This run uses the IHP SG13G2 PDK with a modified .lib file. The gates' delay, capacitance and power values were changed, so the results differ from those of the original IHP SG13G2. The other PDK files (.lef, .gds, wire RC) are unchanged.

File: src/rtl/regfile_dump.sv
// rtl/regfile_dump.sv - parametrised two-read/one-write register file with streaming dump engine
module regfile_dump #(
   parameter int              DATA_W    = 8,
   parameter int              ADDR_W    = 2,
   parameter logic [DATA_W-1:0] RESET_VAL = '0,
   parameter bit              ZERO_R0   = 1'b0,
   parameter bit              BYPASS    = 1'b1
) (
   input  logic              clk,
   input  logic              reset,
   input  logic              RegWrite,
   input  logic [ADDR_W-1:0] WriteR,
   input  logic [DATA_W-1:0] WriteD,
   input  logic [ADDR_W-1:0] Read1,
   input  logic [ADDR_W-1:0] Read2,
   output logic [DATA_W-1:0] ReadD1,
   output logic [DATA_W-1:0] ReadD2,
   input  logic              DumpReq,
   input  logic              DumpReady,
   output logic              DumpValid,
   output logic [ADDR_W-1:0] DumpAddr,
   output logic [DATA_W-1:0] DumpData,
   output logic              DumpBusy,
   output logic              DumpDone
);

   localparam int DEPTH = 2 ** ADDR_W;
   localparam logic [ADDR_W-1:0] LAST_ADDR = '1;

   typedef enum logic {IDLE, SCAN} state_t;

   logic [DATA_W-1:0] regs [DEPTH];
   logic              writeEn;
   state_t            state, stateNext;
   logic              validNext, doneNext;
   logic [ADDR_W-1:0] addrNext;
   logic [DATA_W-1:0] dataNext;

   // A write to a hard-wired zero register is dropped entirely, including for bypass.
   assign writeEn = RegWrite && !(ZERO_R0 && (WriteR == '0));

   always_ff @(posedge clk or posedge reset) begin
      if (reset) begin
         for (int i = 0; i < DEPTH; i++) regs[i] <= RESET_VAL;
      end else if (writeEn) begin
         regs[WriteR] <= WriteD;
      end
   end

   function automatic logic [DATA_W-1:0] readPort(input logic [ADDR_W-1:0] a);
      if (ZERO_R0 && (a == '0))                 return '0;
      else if (BYPASS && writeEn && (a == WriteR)) return WriteD;
      else                                      return regs[a];
   endfunction

   // Value the register holds after the current edge, regardless of BYPASS.
   function automatic logic [DATA_W-1:0] postEdgeVal(input logic [ADDR_W-1:0] a);
      if (ZERO_R0 && (a == '0))        return '0;
      else if (writeEn && (a == WriteR)) return WriteD;
      else                             return regs[a];
   endfunction

   always_comb begin
      ReadD1 = readPort(Read1);
      ReadD2 = readPort(Read2);
   end

   always_ff @(posedge clk or posedge reset) begin
      if (reset) begin
         state     <= IDLE;
         DumpValid <= 1'b0;
         DumpAddr  <= '0;
         DumpData  <= '0;
         DumpDone  <= 1'b0;
      end else begin
         state     <= stateNext;
         DumpValid <= validNext;
         DumpAddr  <= addrNext;
         DumpData  <= dataNext;
         DumpDone  <= doneNext;
      end
   end

   always_comb begin
      stateNext = state;
      validNext = DumpValid;
      addrNext  = DumpAddr;
      dataNext  = DumpData;
      doneNext  = 1'b0;
      case (state)
         IDLE: begin
            if (DumpReq) begin
               stateNext = SCAN;
               validNext = 1'b1;
               addrNext  = '0;
               dataNext  = postEdgeVal('0);
            end
         end
         SCAN: begin
            if (DumpValid && DumpReady) begin
               if (DumpAddr == LAST_ADDR) begin
                  stateNext = IDLE;
                  validNext = 1'b0;
                  addrNext  = '0;
                  dataNext  = '0;
                  doneNext  = 1'b1;
               end else begin
                  addrNext = DumpAddr + ADDR_W'(1);
                  dataNext = postEdgeVal(DumpAddr + ADDR_W'(1));
               end
            end
         end
         default: stateNext = IDLE;
      endcase
   end

   assign DumpBusy = (state == SCAN);

endmodule

File: config.mk
export PLATFORM = ihp-sg13g2
export DESIGN_NAME = regfile_dump
export DESIGN_NICKNAME = d
export VERILOG_FILES = /design/src/rtl/regfile_dump.sv
export SDC_FILE = /design/constraint.sdc
export NUM_CORES = 1
export LEC_CHECK = 0
export ABC_AREA = 1
export BUFFER_PORTS_ARGS = -buffer_cell sg13g2_buf_2
export CORE_MARGIN = 20
export CORE_UTILIZATION = 25
export DETAILED_ROUTE_END_ITERATION = 10
export LIB_FILES = /design/modified/sg13g2_stdcell_typ_1p20V_25C.lib
export SYNTH_ARGS = -nofsm -noshare
export SYNTH_HDL_FRONTEND = slang
export SYNTH_SLANG_ARGS = --single-unit
File: constraint.sdc
create_clock -name clk -period 2.6 [get_ports clk]
set_clock_uncertainty 0.1 [all_clocks]
set_input_delay 0.26 -clock clk [delete_from_list [all_inputs] [get_ports clk]]
set_output_delay 0.26 -clock clk [all_outputs]
set_load 0.02 [all_outputs]
File: ihp-sg13g2_excerpts/config.mk
# From ihp-sg13g2/config.mk (excerpt)
# A value set with ?= is a default, which the design's own settings replace.
export DONT_USE_CELLS += \
sg13g2_lgcp_1 \
sg13g2_sighold \
sg13g2_slgcp_1 \
sg13g2_dfrbp_2
export IO_PLACER_V ?= Metal2
export IO_PLACER_H ?= Metal3
export MIN_ROUTING_LAYER    ?= Metal2
export MAX_ROUTING_LAYER    ?= Metal5
File: ihp-sg13g2_excerpts/tech.lef
# From ihp-sg13g2/lef/sg13g2_tech.lef (excerpt)
LAYER Metal1
  TYPE ROUTING ;
  DIRECTION HORIZONTAL ;
  PITCH 0.42 ;
  WIDTH 0.16 ;
END Metal1
LAYER Metal2
  TYPE ROUTING ;
  DIRECTION VERTICAL ;
  PITCH 0.48 ;
  WIDTH 0.20 ;
END Metal2
LAYER Metal3
  TYPE ROUTING ;
  DIRECTION HORIZONTAL ;
  PITCH 0.42 ;
  WIDTH 0.20 ;
END Metal3
LAYER Metal4
  TYPE ROUTING ;
  DIRECTION VERTICAL ;
  PITCH 0.48 ;
  WIDTH 0.20 ;
END Metal4
LAYER Metal5
  TYPE ROUTING ;
  DIRECTION HORIZONTAL ;
  PITCH 0.42 ;
  WIDTH 0.20 ;
END Metal5
# From ihp-sg13g2/lef/sg13g2_stdcell.lef (excerpt)
SITE CoreSite
  CLASS CORE ;
  SIZE 0.48 BY 3.78 ;
END CoreSite
File: ihp-sg13g2_excerpts/setRC.tcl
# From ihp-sg13g2/setRC.tcl (excerpt)
# Resistance in kohm and capacitance in pF, per um of wire. Final timing uses extracted values instead.
set_layer_rc -layer Metal2 -resistance 2.53519E-03 -capacitance 1.69121E-04
set_layer_rc -layer Metal3 -resistance 1.54329E-03 -capacitance 1.82832E-04
set_layer_rc -layer Metal4 -resistance 6.31424E-04 -capacitance 1.66454E-04
set_layer_rc -layer Metal5 -resistance 6.84051E-04 -capacitance 8.57431E-05
set_wire_rc -signal -resistance 2.07259E-03 -capacitance 1.73072E-04
set_wire_rc -clock -resistance 2.48603E-03 -capacitance 1.44812E-04
File: ihp-sg13g2_excerpts/modified/cells.lib
/* modified .lib: these are not the original PDK's values */
/* Excerpt of the modified library that the flow read. Cells: for some kinds of gate, the type with
   the most instances after synthesis of the first run. It also covers part of the worst setup path
   after layout of the first run. Delay tables are given for some arcs of that path, cut to the rows
   and columns near its slews and loads. Of an arc's conditions, only those that set its delay on
   the path are kept. The other tables are samples, cut to their first index points. Other cells,
   attributes and tables are omitted. */
/* /design/modified/sg13g2_stdcell_typ_1p20V_25C.lib (modified) */
library (sg13g2_stdcell_typ_1p20V_25C) {
  delay_model : table_lookup;
  capacitive_load_unit (1,pf);
  leakage_power_unit : "1pW";
  time_unit : "1ns";
  voltage_unit : "1V";
  input_threshold_pct_fall : 50;
  input_threshold_pct_rise : 50;
  nom_voltage : 1.2;
  output_threshold_pct_fall : 50;
  output_threshold_pct_rise : 50;
  slew_lower_threshold_pct_fall : 20;
  slew_lower_threshold_pct_rise : 20;
  slew_upper_threshold_pct_fall : 80;
  slew_upper_threshold_pct_rise : 80;
  power_lut_template (POWER_7x7ds1) {
    variable_1 : input_transition_time;
    variable_2 : total_output_net_capacitance;
  }
  lu_table_template (TIMING_DELAY_7x7ds1) {
    variable_1 : input_net_transition;
    variable_2 : total_output_net_capacitance;
  }
  power_lut_template (passive_POWER_7x1ds1) {
    variable_1 : input_transition_time;
  }
  cell (sg13g2_a21oi_1) {
    area : 9.072;
    cell_leakage_power : 159.123;
    pin (Y) {
      direction : "output";
      function : "!((A1*A2)+B1)";
      timing () {
        related_pin : "A1";
        timing_sense : negative_unate;
        timing_type : combinational;
        cell_rise (TIMING_DELAY_7x7ds1) {
          index_1 ("0.0186, 0.0966");
          index_2 ("0.001, 0.0234");
          values ( \
            "0.0745872, 0.284138", \
            "0.11551, 0.335748" \
          );
        }
      }
    }
    pin (A1) {
      direction : "input";
      capacitance : 0.00349615;
      rise_capacitance : 0.00346367;
      fall_capacitance : 0.00352863;
    }
    pin (A2) {
      direction : "input";
      capacitance : 0.00353741;
      rise_capacitance : 0.00359115;
      fall_capacitance : 0.00348367;
    }
    pin (B1) {
      direction : "input";
      capacitance : 0.00333882;
      rise_capacitance : 0.00342061;
      fall_capacitance : 0.00325704;
    }
  }
  cell (sg13g2_buf_1) {
    area : 7.2576;
    pin (X) {
      direction : "output";
      function : "A";
      timing () {
        related_pin : "A";
        timing_sense : positive_unate;
        timing_type : combinational;
        cell_rise (TIMING_DELAY_7x7ds1) {
          index_1 ("0.0186, 0.0966, 0.174");
          index_2 ("0.0234, 0.039");
          values ( \
            "0.138378, 0.190669", \
            "0.179074, 0.23145", \
            "0.204935, 0.257212" \
          );
        }
      }
    }
    pin (A) {
      direction : "input";
      capacitance : 0.00233129;
      rise_capacitance : 0.00236151;
      fall_capacitance : 0.00230107;
    }
  }
  cell (sg13g2_buf_2) {
    area : 9.072;
    cell_leakage_power : 196.069;
    pin (X) {
      direction : "output";
      function : "A";
      timing () {
        related_pin : "A";
        timing_sense : positive_unate;
        timing_type : combinational;
        cell_rise (TIMING_DELAY_7x7ds1) {
          index_1 ("0.0186, 0.0966, 0.174");
          index_2 ("0.001, 0.0468");
          values ( \
            "0.067282, 0.151442", \
            "0.11221, 0.197668", \
            "0.14128, 0.228515" \
          );
        }
      }
    }
    pin (A) {
      direction : "input";
      capacitance : 0.00269784;
      rise_capacitance : 0.00274289;
      fall_capacitance : 0.00265279;
    }
  }
  cell (sg13g2_dfrbpq_1) {
    area : 48.9888;
    cell_leakage_power : 556.462;
    pin (Q) {
      direction : "output";
      function : "IQ";
      timing () {
        related_pin : "CLK";
        timing_sense : non_unate;
        timing_type : rising_edge;
        cell_rise (TIMING_DELAY_7x7ds1) {
          index_1 ("0.0186, 0.0966, 0.174");
          index_2 ("0.001, 0.0234");
          values ( \
            "0.203206, 0.288023", \
            "0.252048, 0.337613", \
            "0.285418, 0.370825" \
          );
        }
      }
    }
    pin (CLK) {
      direction : "input";
      capacitance : 0.00282507;
      rise_capacitance : 0.00302874;
      fall_capacitance : 0.00258746;
      internal_power () {
        rise_power (passive_POWER_7x1ds1) {
          index_1 ("0.0186, 0.0966, 0.174");
          values ( \
            "0.0153551, 0.0148181, 0.0148548" \
          );
        }
      }
    }
    pin (D) {
      direction : "input";
      capacitance : 0.00144801;
      rise_capacitance : 0.00143772;
      fall_capacitance : 0.00145831;
    }
    pin (RESET_B) {
      direction : "input";
      capacitance : 0.00518839;
      rise_capacitance : 0.00519852;
      fall_capacitance : 0.00517995;
    }
    ff (IQ,IQN) {
      clear : "RESET_B'";
      clocked_on : "CLK";
      next_state : "D";
    }
  }
  cell (sg13g2_inv_1) {
    area : 5.4432;
    cell_leakage_power : 96.3949;
    pin (Y) {
      direction : "output";
      function : "!(A)";
      timing () {
        related_pin : "A";
        timing_sense : negative_unate;
        timing_type : combinational;
        cell_rise (TIMING_DELAY_7x7ds1) {
          index_1 ("0.0186, 0.0966");
          index_2 ("0.001, 0.0234, 0.039");
          values ( \
            "0.0228268, 0.0942356, 0.142232", \
            "0.0442151, 0.141391, 0.1913" \
          );
        }
      }
    }
    pin (A) {
      direction : "input";
      capacitance : 0.00306817;
      rise_capacitance : 0.00312354;
      fall_capacitance : 0.00301281;
    }
  }
  cell (sg13g2_nand2_1) {
    area : 7.2576;
    cell_leakage_power : 89.3702;
    pin (Y) {
      direction : "output";
      function : "!(A*B)";
      internal_power () {
        related_pin : "B";
        rise_power (POWER_7x7ds1) {
          index_1 ("0.0186, 0.0966");
          index_2 ("0.001, 0.0234, 0.039");
          values ( \
            "0.00268541, 0.00288852, 0.00285454", \
            "0.0024754, 0.00270112, 0.00270827" \
          );
        }
      }
    }
    pin (A) {
      direction : "input";
      capacitance : 0.00366513;
      rise_capacitance : 0.0037181;
      fall_capacitance : 0.00361216;
    }
    pin (B) {
      direction : "input";
      capacitance : 0.00378221;
      rise_capacitance : 0.00393196;
      fall_capacitance : 0.00363245;
    }
  }
  cell (sg13g2_nand3_1) {
    area : 9.072;
    pin (Y) {
      direction : "output";
      function : "!(A*B*C)";
      timing () {
        related_pin : "B";
        timing_sense : negative_unate;
        timing_type : combinational;
        cell_fall (TIMING_DELAY_7x7ds1) {
          index_1 ("0.0966, 0.174");
          index_2 ("0.0234, 0.039");
          values ( \
            "0.234218, 0.332362", \
            "0.267342, 0.367199" \
          );
        }
      }
    }
    pin (A) {
      direction : "input";
      capacitance : 0.00365731;
      rise_capacitance : 0.00370299;
      fall_capacitance : 0.00361163;
    }
    pin (B) {
      direction : "input";
      capacitance : 0.00382205;
      rise_capacitance : 0.00395594;
      fall_capacitance : 0.00368817;
    }
    pin (C) {
      direction : "input";
      capacitance : 0.00378355;
      rise_capacitance : 0.00393732;
      fall_capacitance : 0.00362977;
    }
  }
  cell (sg13g2_nor2_1) {
    area : 7.2576;
    cell_leakage_power : 116.093;
    pin (Y) {
      direction : "output";
      function : "!(A+B)";
      timing () {
        related_pin : "A";
        timing_sense : negative_unate;
        timing_type : combinational;
        cell_rise (TIMING_DELAY_7x7ds1) {
          index_1 ("0.0186, 0.0966, 0.174");
          index_2 ("0.001, 0.0234");
          values ( \
            "0.0444648, 0.183292", \
            "0.0695472, 0.216282", \
            "0.0831761, 0.245068" \
          );
        }
      }
    }
    pin (A) {
      direction : "input";
      capacitance : 0.00334475;
      rise_capacitance : 0.0033134;
      fall_capacitance : 0.0033761;
    }
    pin (B) {
      direction : "input";
      capacitance : 0.00321097;
      rise_capacitance : 0.00329205;
      fall_capacitance : 0.00312987;
    }
  }
  cell (sg13g2_o21ai_1) {
    area : 9.072;
    cell_leakage_power : 198.825;
    pin (Y) {
      direction : "output";
      function : "!((A1+A2)*B1)";
      timing () {
        related_pin : "A2";
        timing_sense : negative_unate;
        timing_type : combinational;
        cell_rise (TIMING_DELAY_7x7ds1) {
          index_1 ("0.0966, 0.174, 0.3294");
          index_2 ("0.001, 0.0234");
          values ( \
            "0.0922923, 0.264592", \
            "0.113969, 0.301135", \
            "0.145242, 0.369067" \
          );
        }
      }
      internal_power () {
        related_pin : "B1";
        rise_power (POWER_7x7ds1) {
          index_1 ("0.0186, 0.0966, 0.174");
          index_2 ("0.001, 0.0234");
          values ( \
            "0.00300348, 0.00391429", \
            "0.00273149, 0.00349569", \
            "0.00299445, 0.00323915" \
          );
        }
      }
    }
    pin (A1) {
      direction : "input";
      capacitance : 0.00431558;
      rise_capacitance : 0.00443415;
      fall_capacitance : 0.00419702;
    }
    pin (A2) {
      direction : "input";
      capacitance : 0.00427597;
      rise_capacitance : 0.00451525;
      fall_capacitance : 0.00403668;
    }
    pin (B1) {
      direction : "input";
      capacitance : 0.00410833;
      rise_capacitance : 0.00422351;
      fall_capacitance : 0.00399314;
    }
  }
  cell (sg13g2_xnor2_1) {
    area : 14.5152;
    cell_leakage_power : 163.604;
    pin (Y) {
      direction : "output";
      function : "!(A^B)";
      timing () {
        related_pin : "B";
        timing_sense : positive_unate;
        timing_type : combinational;
        when : "A";
        cell_rise (TIMING_DELAY_7x7ds1) {
          index_1 ("0.0966, 0.174, 0.3294, 0.6408");
          index_2 ("0.001, 0.0234");
          values ( \
            "0.111367, 0.187215", \
            "0.135064, 0.211903", \
            "0.168535, 0.248146", \
            "0.215148, 0.302196" \
          );
        }
      }
    }
    pin (A) {
      direction : "input";
      capacitance : 0.00562179;
      rise_capacitance : 0.00565498;
      fall_capacitance : 0.0055886;
    }
    pin (B) {
      direction : "input";
      capacitance : 0.00508831;
      rise_capacitance : 0.00510961;
      fall_capacitance : 0.00506701;
    }
  }
}
(results with the modified .lib)
Word level (Yosys, flattened, before mapping)
Cells that the tools add are included.
{"block": "classes", "reduce_logical": 9, "eq_ne": 7, "bitwise": 5, "addsub": 1, "mux": 35, "magnitude_cmp": 5}
{"cell": "$mux 8", "count": 14}
{"cell": "$bmux 8 s2", "count": 3}
{"cell": "$bwmux 32", "count": 1}
{"cell": "$demux 8 s2", "count": 1}
{"cell": "$pmux 8 s2", "count": 1}
{"cell": "$ge 3x3->1 const B", "count": 4}
{"cell": "$not 2->3", "count": 4}
{"cell": "$mux 1", "count": 9}
{"cell": "$eq 2x2->1", "count": 3}
{"cell": "$logic_and 1x1->1", "count": 6}
{"cell": "$mux 2", "count": 3}
{"cell": "$ne 2x1->1 const B", "count": 2}
{"cell": "$pmux 1 s2", "count": 2}
{"cell": "$pmux 2 s2", "count": 1}
{"cell": "$lt 3x1->1 const B", "count": 1}
{"cell": "$reduce_and 3->1", "count": 1}
{"cell": "$add 2x1->2 const B", "count": 1}
{"cell": "$eq 2x2->1 const B", "count": 1}
{"cell": "$logic_not 2->1", "count": 1}
{"cell": "$ne 2x2->1 const B", "count": 1}
{"cell": "$reduce_and 2->1", "count": 1}
{"cell": "$not 1->1", "count": 1}
{"block": "totals", "elab_cells": 71, "in_bits": 19, "ff_bits": 45}

Logic depth before layout (Yosys ltp)
Gate-level depths: netlist of the first run.
{"block": "logic_depth", "depth_word": 9, "mapped_depth": 10}

Worst setup path after synthesis of the first run
Ideal clock, no wire load.
{"block": "synth_path", "kind": "input -> output", "start": "input Read1[0]", "end": "output ReadD1[0]", "stages": 6, "setup_slack_ps": 1087, "t_arrival_ps": 1153, "path_buffers": 3, "cell_sequence": "buf_2 xnor2_1 nand3_1 buf_1 buf_2 o21ai_1"}
{"block": "synth_between", "elab_chain_cells": 5, "elab_cells_between_ends": 7, "cone_classes": "1 x eq/ne; 4 x mux; 1 x bitwise; 1 x reduce/logical"}
{"item": "from (decl)", "line": "14", "rtl": "input logic [ADDR_W-1:0] Read1,"}
{"item": "$not 2->3 (implied by the code)", "line": "53", "rtl": "else return regs[a];"}
{"item": "$bmux 8 s2", "line": "53"}
{"item": "$mux 8 (implied by the code) (2 in series)", "line": "53"}
{"item": "$mux 8 *", "line": "52", "rtl": "else if (BYPASS && writeEn && (a == WriteR)) return WriteD;"}
{"item": "to (decl)", "line": "16", "rtl": "output logic [DATA_W-1:0] ReadD1,"}
Every way passes the cells marked *; elsewhere a longest branch is shown, timed or not. The select of a mux whose other input is x is not followed.

Worst setup path in the final report of the first run
{"block": "layout_path", "start": "input Read1[0]", "end": "output ReadD1[3]"}
The elaborated chain is that of the path after synthesis.

The excerpt's cells in the synthesized netlist of the first run
{"cell": "o21ai_1", "count": 105, "area_um2": 952.6}
{"cell": "nand2_1", "count": 78, "area_um2": 566.1}
{"cell": "dfrbpq_1", "count": 45, "area_um2": 2204.5}
{"cell": "inv_1", "count": 45, "area_um2": 244.9}
{"cell": "nor2_1", "count": 30, "area_um2": 217.7}
{"cell": "a21oi_1", "count": 21, "area_um2": 190.5}
{"cell": "nand3_1", "count": 16, "area_um2": 145.2}
{"cell": "buf_2", "count": 9, "area_um2": 81.6}
{"cell": "buf_1", "count": 6, "area_um2": 43.5}
{"cell": "xnor2_1", "count": 4, "area_um2": 58.1}
{"cell": "other types (12)", "count": 49, "area_um2": 544.1}
{"cell": "total", "count": 408, "area_um2": 5248.8}

Worst setup path after layout of the first run, arc by arc
With extracted wires. A load is pins plus wire; the timer also models wire resistance, so a delay can differ from the table's value at that load.
{"block": "layout_launch", "kind": "input -> output", "input_arrival_ns": 0.2600}
{"cell": "buf_2", "pins": "A -> X", "edges": "rise -> rise", "input_wire_delay_ns": 0.0000, "in_slew_ns": 0.0001, "fanout": 5, "load_cap_pF": 0.0253, "arc_delay_ns": 0.1007}
{"cell": "buf_1", "pins": "A -> X", "edges": "rise -> rise", "input_wire_delay_ns": 0.0007, "in_slew_ns": 0.0725, "fanout": 6, "load_cap_pF": 0.0375, "arc_delay_ns": 0.2134}
{"cell": "xnor2_1", "pins": "B -> Y", "edges": "rise -> rise", "input_wire_delay_ns": 0.0011, "in_slew_ns": 0.1900, "fanout": 1, "load_cap_pF": 0.0046, "arc_delay_ns": 0.1509}
{"cell": "nand3_1", "pins": "B -> Y", "edges": "rise -> fall", "input_wire_delay_ns": 0.0000, "in_slew_ns": 0.1061, "fanout": 4, "load_cap_pF": 0.0250, "arc_delay_ns": 0.2483}
{"cell": "buf_1", "pins": "A -> X", "edges": "fall -> fall", "input_wire_delay_ns": 0.0007, "in_slew_ns": 0.2347, "fanout": 8, "load_cap_pF": 0.0407, "arc_delay_ns": 0.2569}
{"cell": "o21ai_1", "pins": "A2 -> Y", "edges": "fall -> rise", "input_wire_delay_ns": 0.0004, "in_slew_ns": 0.1586, "fanout": 1, "load_cap_pF": 0.0093, "arc_delay_ns": 0.1780}
{"cell": "buf_2", "pins": "A -> X", "edges": "rise -> rise", "input_wire_delay_ns": 0.0002, "in_slew_ns": 0.1458, "fanout": 1, "load_cap_pF": 0.0231, "arc_delay_ns": 0.1723}
{"block": "layout_capture", "t_arrival_ns": 1.5839, "required_ns": 2.2400, "setup_slack_ns": 0.6561}

(results with the modified .lib)
==> impl_metrics.ini, run 1 <==
[place]
place.gp.congestion = 0.472
place.detailed.hpwl_um = 10100
pre_cts_slack_ns = 0.671
port_buffers = 47

[floorplan]
chipWidth_um = 185
io_pins = 48
rows = 37
start_util = 0.260
die_h_um = 185
core_area_mm2 = 0.0202
die_area_mm2 = 0.0342
tap_cells = 0

[sta]
drv_fanout = 0
max_freq_mhz = 514
hold_ws_ns = 0.146
period_needed_ns = 1.94
hold_viol = 0
tns_ns = 0
maxSlewViolCount = 0
relSlewSlack = 0.852
setup_ws_ns = 0.656
setup-violations-final = 0
rsz0062_at_grt = false
tightest_slew_ns = 0.371
fin_crit_sh = 0.748

[cts]
cts_tree = done
cts-resized-gates = 0
insertion_delay_ns = 0.22
clock-sinks = 45
cts.path.max_buffers = 2
cts_hold_buffers = 0
htreeDepth = 3
cts_buffers = 9
cts-root-buf = buf_8
cts.clk_slew.worst_paths_ns = 0.04
postCtsSetupBuffers = 0

[power_and_ir_drop]
power.density_mw_per_mm2 = 508
peakVddDrop_uv = 8500
power.leakage_nw = 994
finalPower_mw = 3.03

[worst_setup_path]
worstPathRequired_ns = 2.24
cp.arrival_ns = 1.58
reg2reg_from = DumpAddr[0]$_DFFE_PP0P_
end_kind = output pin
crit_type = in2out
r2r_cells = 10
rrSetupSlack_ns = 1.00
cp-start-kind = input pin
reg2reg_to = DumpData[7]$_DFFE_PP0P_
critical_path.max_fanout = 8

[finish]
seqCellArea_mm2 = 0.00220
drive_above_1_share = 0.136
fin_nets = 505
area_delta_synth_final_pct = 13.6
n_antenna_cell = 0
fill_cells = 1404
multiInputGateArea_mm2 = 0.00257

[drt]
dr.pass1.iters = 4
wl_metal2_um = 6720
wl_metal3_um = 4790
first_iter_violations = 203
vias = 2920
viasPerCell = 6.00
ant_nets = 0
wl_per_cell_um = 24.7
drc_errors = 0
drt-total-wl_um = 12000
wl_metal4_um = 500

[synth]
yosys.area.top_type = dfrbpq_1
synthTopCellsByCount = o21ai_1 (105), nand2_1 (78), dfrbpq_1 (45), inv_1 (45), nor2_1 (30)
yosysMostFrequentCell = o21ai_1
synth_top_area_frac = 0.420
syn-cell-area_mm2 = 0.00525
netlist_instances = 408
synth_nets = 427
ys_ff_latch = 45
synthTopCellsByArea = dfrbpq_1 (42%), o21ai_1 (18%), nand2_1 (11%)
ys.warnings.count = 1
synth_area_per_cell_um2 = 12.9
synthFlopType = dfrbpq_1
ys_types = 22
ys_seq_area_frac = 0.420

[worst_hold_path]
hold_path.class = in2reg
whs_path_depth = 3
worstHoldStart = WriteD[4]
hold_end = regs[12]$_DFFE_PP0P_

[global_routing]
grt_pass1_wl_um = 18400
grt_usage = 0.0477
grt_pass1_vias = 2746
antenna_found_initial = 0
gr-total-overflow = 0
grt_max_degree = 9

[run]
drv_cap = 0

[status]
status = finished clean
-- how the worst max path moves through the flow --
stage,to,depth (start not counted),slack (ns),startpoint
floorplan,DumpAddr[0]$_DFFE_PP0P_,1,1.03,reset
global placement,ReadD1[3],7,0.68,Read1[0]
detailed placement,ReadD1[3],7,0.67,Read1[0]
CTS,ReadD1[3],7,0.67,Read1[0]
global route,ReadD1[3],7,0.50,Read1[0]
finish,ReadD1[3],7,0.66,Read1[0]
-- logic make-up (layout without fill, tap and decap cells) --
logic type,after synthesis,count (layout),share of synthesized area
simple gates,160,160,0.243
flops,45,45,0.420
xor+xnor,5,5,0.0138
buf+inv,65,144,0.0906
compound gates,133,133,0.232
-- layout make-up --
class	instances	area share
multi-input cells	298	0.431
flip-flops and latches	45	0.370
repair buffers	86	0.119
inverters	46	0.0423
clock buffers	9	0.0356
clock inverters	3	0.00274
-- state kept, by name, summed over array words and instances, names as in the netlist --
signal	count
DumpData	8
DumpBusy	1
DumpAddr	2
DumpValid	1
DumpDone	1
regs	32
-- stage by stage --
step,instance area [um2],cells,util
finish,5960,487,0.295
global route,5960,487,0.295
CTS,5960,487,0.295
global placement,5740,475,0.284
detailed placement,5740,475,0.284
floorplan,5250,408,-
-- cells in the final DEF, fill, tap and decap left out --
cell type,synthesis,layout
o21ai_1,105,105
nand2_1,78,78
inv_1,45,48
buf_2,9,47
dfrbpq_1,45,45
buf_1,6,39
nor2_1,30,30
a21oi_1,21,21
nor2b_1,18,18
nand3_1,16,16
buf_8,1,9
nor3_1,8,8
a22oi_1,7,7
nand2_2,5,5
xnor2_1,4,4
nor2_2,3,3
xor2_1,1,1
inv_2,1,1
nor3_2,1,1
nand2b_1,1,1
-- critical path: stages --
cell and delay (ns):
buf_2 0.10, buf_1 0.21, xnor2_1 0.15, nand3_1 0.25, buf_1 0.26, o21ai_1 0.18
buf_2 0.17
-- per-layer routing --
layer   vias to the layer above  global-route usage  part of all wire
Metal5                        -                   0                 0
Metal4                        0             0.00132             0.042
Metal3                       95              0.0692              0.40
Metal1                     1538                   -                 -
Metal2                     1287               0.127              0.56
-- report_power, final --
part | switching, mW | total [mW] | internal [mW]
logic | 0.529 | 0.887 | 0.359
registers | 0.0883 | 1.68 | 1.59
clock network | 0.180 | 0.461 | 0.280
Power figures use the tool's default switching activity.
==> run 2: changes to the inputs <==
- clock period: 2.6 -> 1.6 ns (I/O delays scaled with it)
(results with the modified .lib)
==> impl_metrics.ini, run 2 (synthesis gave the netlist of run 1 again) <==
[finish]
largest_reg_flops = 32
area_delta_synth_final_pct = 18.6
design_area_mm2 = 0.00622
top_register = regs
mostFrequentLayoutCells = o21ai_1 (105), nand2_1 (77), buf_2 (59), inv_1 (46), dfrbpq_1 (44)
mostFrequentLayoutCell = o21ai_1
n_antenna_cell = 0
largestRegisters = regs (32), DumpData (8), DumpAddr (2)
fin_nets = 519
drive_above_1_share = 0.188
fill_cells = 1396

[drt]
wl_metal4_um = 816
viasPerCell = 5.93
wl_per_cell_um = 24.4
vias = 2972
drt-total-wl_um = 12200
dr.pass1.iters = 4
first_iter_violations = 180
drc_errors = 0
wl_metal3_um = 4870
wl_metal2_um = 6530
ant_nets = 0

[floorplan]
tap_cells = 0
core_area_mm2 = 0.0202
chipWidth_um = 185
start_util = 0.260
io_pins = 48
die_h_um = 185
die_area_mm2 = 0.0342
rows = 37

[power_and_ir_drop]
power.leakage_nw = 982
swShare = 0.261
power.density_mw_per_mm2 = 803
peakVddDrop_uv = 17100
combPwrFrac = 0.302
finalPower_mw = 4.99
p_int_mw = 3.69
p_sw_mw = 1.31
power.share.sequential = 0.549
pwr-share-clk = 0.150

[sta]
rsz0062_at_grt = false
fin_crit_sh = 0.915
max_freq_mhz = 683
hold_viol = 0
setup_ws_ns = 0.136
tightest_slew_ns = 0.285
drv_fanout = 0
period_needed_ns = 1.46
tns_ns = 0
relSlewSlack = 0.886
maxSlewViolCount = 0
setup-violations-final = 0

[global_routing]
grt_pass1_vias = 2927
grt_usage = 0.0492
antenna_found_initial = 0
grt_max_degree = 9
grt_pass1_wl_um = 19100
gr-total-overflow = 0

[worst_hold_path]
hold_path.class = in2reg

[worst_setup_path]
cp-start-kind = flop
cp.arrival_ns = 1.43
path_cells = buf_1 -> xor2_1 -> nand2_1 -> nand2_2 -> buf_2 -> nand3_1 -> nand2_1 -> nor2b_1 -> nor2b_1 -> nor2b_1
crit_type = reg2reg
critical_path.max_fanout = 8
crit_path_top_delay_cell = dfrbpq_1
worstPathRequired_ns = 1.57
end_kind = flop
critPathMostFrequentCell = nor2b_1
worst_path_largest_cell_delay_ns = 0.31

[cts]
cts-root-buf = buf_8
postCtsSetupBuffers = 0
cts.clk_slew.worst_paths_ns = 0.04
cts.path.max_buffers = 2
cts_tree = done
insertion_delay_ns = 0.22
htreeDepth = 3
cts_buffers = 9
clock-sinks = 45

[place]
place.detailed.hpwl_um = 10200
port_buffers = 47
post_dp_cell_area_mm2 = 0.00597
pre_cts_slack_ns = 0.0361
place.gp.congestion = 0.518

[run]
drv_cap = 0

[status]
status = finished clean
## run 2: cell types whose count changed in the layout (fill, tap and decap cells not counted), sizes merged
| cell | change |
|---|---|
| buf | +14 |
## run 2: routing by layer
metal | track usage | share of wire
Metal2 | 0.130 | 0.53
Metal3 | 0.0704 | 0.40
Metal4 | 0.00424 | 0.067
Metal5 | 0 | 0
## run 2: layout make-up
cell class | count | area [um2] | area share
multi-input cells | 298 | 2580 | 0.415
flip-flops and latches | 45 | 2210 | 0.355
repair buffers | 100 | 951 | 0.153
inverters | 46 | 256 | 0.0411
clock buffers | 9 | 212 | 0.0341
clock inverters | 3 | 16.3 | 0.00262
## run 2: path summary, 6_finish.rpt
path | startpoint | endpoint | slack [ns] | depth (start not counted)
worst max-delay path | DumpAddr[1]$_DFFE_PP0P_ | DumpData[7]$_DFFE_PP0P_ | 0.14 | 10
min in group asynchronous | reset | regs[6]$_DFFE_PP0P_ | 0.34 | 2
worst min-delay path | WriteD[4] | regs[12]$_DFFE_PP0P_ | 0.05 | 3
worst max register to register | DumpAddr[1]$_DFFE_PP0P_ | DumpData[7]$_DFFE_PP0P_ | 0.14 | 10
max in group asynchronous | reset | regs[18]$_DFFE_PP0P_ | 0.67 | 4
worst min register to register | DumpValid$_DFFE_PP0P_ | DumpValid$_DFFE_PP0P_ | 0.32 | 2
## run 2: critical path, delay by kind of cell, from the launching register on
kind / cells / cell delay [ns]
simple gates: 7 / 0.44
flops: 1 / 0.31
xor+xnor: 1 / 0.14
buf+inv: 2 / 0.33
## run 2: timing repair
item / 4_1_cts / 5_1_grt
hold buffers: 0 / 0
gates resized for setup: 0 / 9
setup endpoints to repair: 0 / 13
## run 2: power by group through the flow
stage	Sequential [mW]	Combinational (mW)	Clock (mW)
final	2.74	1.51	0.747
after global placement	2.75	1.49	0
after global routing	2.77	1.68	0.810
after CTS	2.74	1.52	0.767
after floorplan	2.80	1.02	0
after detailed placement	2.76	1.52	0
## run 2: stage by stage
stage | util | hold slack, ns | cells
detailed placement | 0.295 | 0.275 | 489
global route | 0.308 | 0.0386 | 501
floorplan | - | 0.179 | 408
global placement | 0.295 | 0.271 | 489
CTS | 0.307 | 0.0391 | 501
finish | 0.308 | 0.0488 | 501
==> run 3: changes to the inputs <==
- HOLD_SLACK_MARGIN: unset -> 0.15
- clock period: 1.6 -> 1.4 ns (I/O delays scaled with it)
(results with the modified .lib)
==> impl_metrics.ini, run 3 (synthesis gave the netlist of run 1 again) <==
[sta]
rsz0062_at_grt = true
tns_ns = 0
relSlewSlack = 0.865
drv_fanout = 0
tightest_slew_ns = 0.337
setup-violations-final = 0
period_needed_ns = 1.39
fin_crit_sh = 0.992
hold_viol = 0
max_freq_mhz = 720
maxSlewViolCount = 0

[status]
status = finished clean

[worst_setup_path]
worst_path_largest_cell_delay_ns = 0.27
cp.arrival_ns = 1.15
crit_type = reg2out
crit_path_top_delay_cell = dfrbpq_2
path_cells = inv_4 -> a21oi_2 -> o21ai_1 -> o21ai_1 -> nand2_1 -> o21ai_1 -> buf_2
crit_family = compound AO/OA/AOI/OAI gates
critical_path.max_fanout = 3
cp_num_buf_inv = 2
critPathMostFrequentCell = o21ai_1
end_kind = output pin
worstPathRequired_ns = 1.16
cp-start-kind = flop

[place]
place.detailed.hpwl_um = 10500
port_buffers = 47
place.gp.congestion = 0.475
dp_cells = 501

[global_routing]
grt_pass1_vias = 2953
grt_pass1_wl_um = 19500
grt_usage = 0.0500
grt_max_degree = 9
antenna_found_initial = 0
gr-total-overflow = 0

[floorplan]
chipWidth_um = 185
tap_cells = 0
start_util = 0.260
die_area_mm2 = 0.0342
die_h_um = 185
io_pins = 48
rows = 37
core_area_mm2 = 0.0202

[finish]
multiInputGateArea_mm2 = 0.00269
mostFrequentLayoutCells = o21ai_1 (105), nand2_1 (76), buf_2 (57), buf_1 (45), dfrbpq_1 (35)
fin_nets = 549
n_antenna_cell = 0
fill_cells = 1362
largest_reg_flops = 32
mostFrequentLayoutCell = o21ai_1
drive_above_1_share = 0.277
seqCellArea_mm2 = 0.00222
largestRegisters = regs (32), DumpData (8), DumpAddr (2)
top_register = regs
instances_no_fill = 535
area_delta_synth_final_pct = 30.9

[drt]
wl_metal2_um = 7510
wl_per_cell_um = 24.6
drc_errors = 0
wl_metal4_um = 549
drt-total-wl_um = 13200
viasPerCell = 5.96
ant_nets = 0
dr.pass1.iters = 4
first_iter_violations = 206
wl_metal3_um = 5090
vias = 3188

[power_and_ir_drop]
power.share.sequential = 0.518
power.leakage_nw = 953
p_int_mw = 4.49
power.density_mw_per_mm2 = 888
p_sw_mw = 1.62
peakVddDrop_uv = 7200
swShare = 0.265
pwr-share-clk = 0.148
combPwrFrac = 0.334

[cts]
cts-root-buf = buf_8
cts.clk_slew.worst_paths_ns = 0.04
clock-sinks = 45
htreeDepth = 3
insertion_delay_ns = 0.21
cts_buffers = 9
cts_tree = done
cts.path.max_buffers = 2

[worst_hold_path]
hold_path.class = in2async

[run]
drv_cap = 0
## run 3: cell count changes in the layout (fill, tap and decap cells not counted), moves of 3 or more
| cell | before | now |
|---|---|---|
| a21oi_1 | 20 | 5 |
| a21oi_2 | 1 | 16 |
| buf_1 | 31 | 45 |
| buf_4 | 5 | 11 |
| buf_8 | 14 | 21 |
| dfrbpq_1 | 44 | 35 |
| dfrbpq_2 | 1 | 10 |
| dlygate4sd3_1 | 0 | 9 |
| inv_1 | 46 | 32 |
| inv_2 | 3 | 12 |
| inv_4 | 0 | 5 |
| nor2_1 | 30 | 27 |
| nor2_2 | 3 | 6 |
## run 3: per-layer routing
metal	track usage	up-vias	share of wire
Metal2	0.137	1469	0.57
Metal1	-	1629	-
Metal5	0	-	0.00046
Metal3	0.0692	88	0.39
Metal4	0.00199	2	0.042
## run 3: area by class of cell
| type | count | share of cell area |
|---|---|---|
| Sequential cell | 45 | 0.323 |
| Inverter | 46 | 0.0436 |
| Multi-Input combinational cell | 298 | 0.391 |
| Clock inverter | 3 | 0.00238 |
| Timing Repair Buffer | 130 | 0.204 |
| Clock buffer | 13 | 0.0351 |
## run 3: path summary, 6_finish.rpt
kind                                              start                       to  slack [ns]  depth (start not counted)
max in group asynchronous                         reset     regs[31]$_DFFE_PP0P_        0.61                          3
worst max register to register  DumpAddr[0]$_DFFE_PP0P_  DumpData[7]$_DFFE_PP0P_        0.08                          9
worst min-delay path                              reset     regs[25]$_DFFE_PP0P_        0.17                          2
worst min register to register     regs[15]$_DFFE_PP0P_     regs[15]$_DFFE_PP0P_        0.30                          2
worst max-delay path               regs[10]$_DFFE_PP0P_                ReadD2[2]        0.01                          7
min in group clk                              WriteD[2]     regs[18]$_DFFE_PP0P_        0.17                          3
## run 3: power groups by stage
stage | registers [mW] | logic [mW] | clock network, mW
finish | 3.16 | 2.04 | 0.905
global route | 3.19 | 2.22 | 0.971
CTS | 3.13 | 1.83 | 0.919
detailed placement | 3.15 | 1.80 | 0
global placement | 3.14 | 1.78 | 0
floorplan | 3.20 | 1.16 | 0
## run 3: worst register-to-register path, stage by stage, from the launching register on
cell	delay, ns
dfrbpq_2	0.32
inv_2	0.09
nor2_2	0.12
inv_2	0.07
o21ai_1	0.14
nor2_1	0.08
nand2_2	0.04
nor2b_1	0.10
nor2b_1	0.05
nor2b_1	0.06
## run 3: metrics by stage
step	util	hold WS [ns]	setup WS (ns)	area, um2	total power, mW
5_1_grt	0.340	0.172	-0.0515	6870	6.38
4_1_cts	0.325	0.160	0.0000586	6570	5.88
2_1_floorplan	-	0.159	0.00244	5250	4.36
3_3_place_gp	0.303	0.253	-0.0366	6130	4.92
6_report	0.340	0.171	0.0107	6870	6.10
3_5_place_dp	0.303	0.255	-0.0218	6130	4.95
## run 3: what timing repair did
item	4_1_cts	5_1_grt
setup buffers	1	8
pin swaps	1	14
endpoints found under the hold margin	15	0
gates cloned	0	0
hold buffers	9	0
setup endpoints to repair	9	25
gates resized for setup	7	61
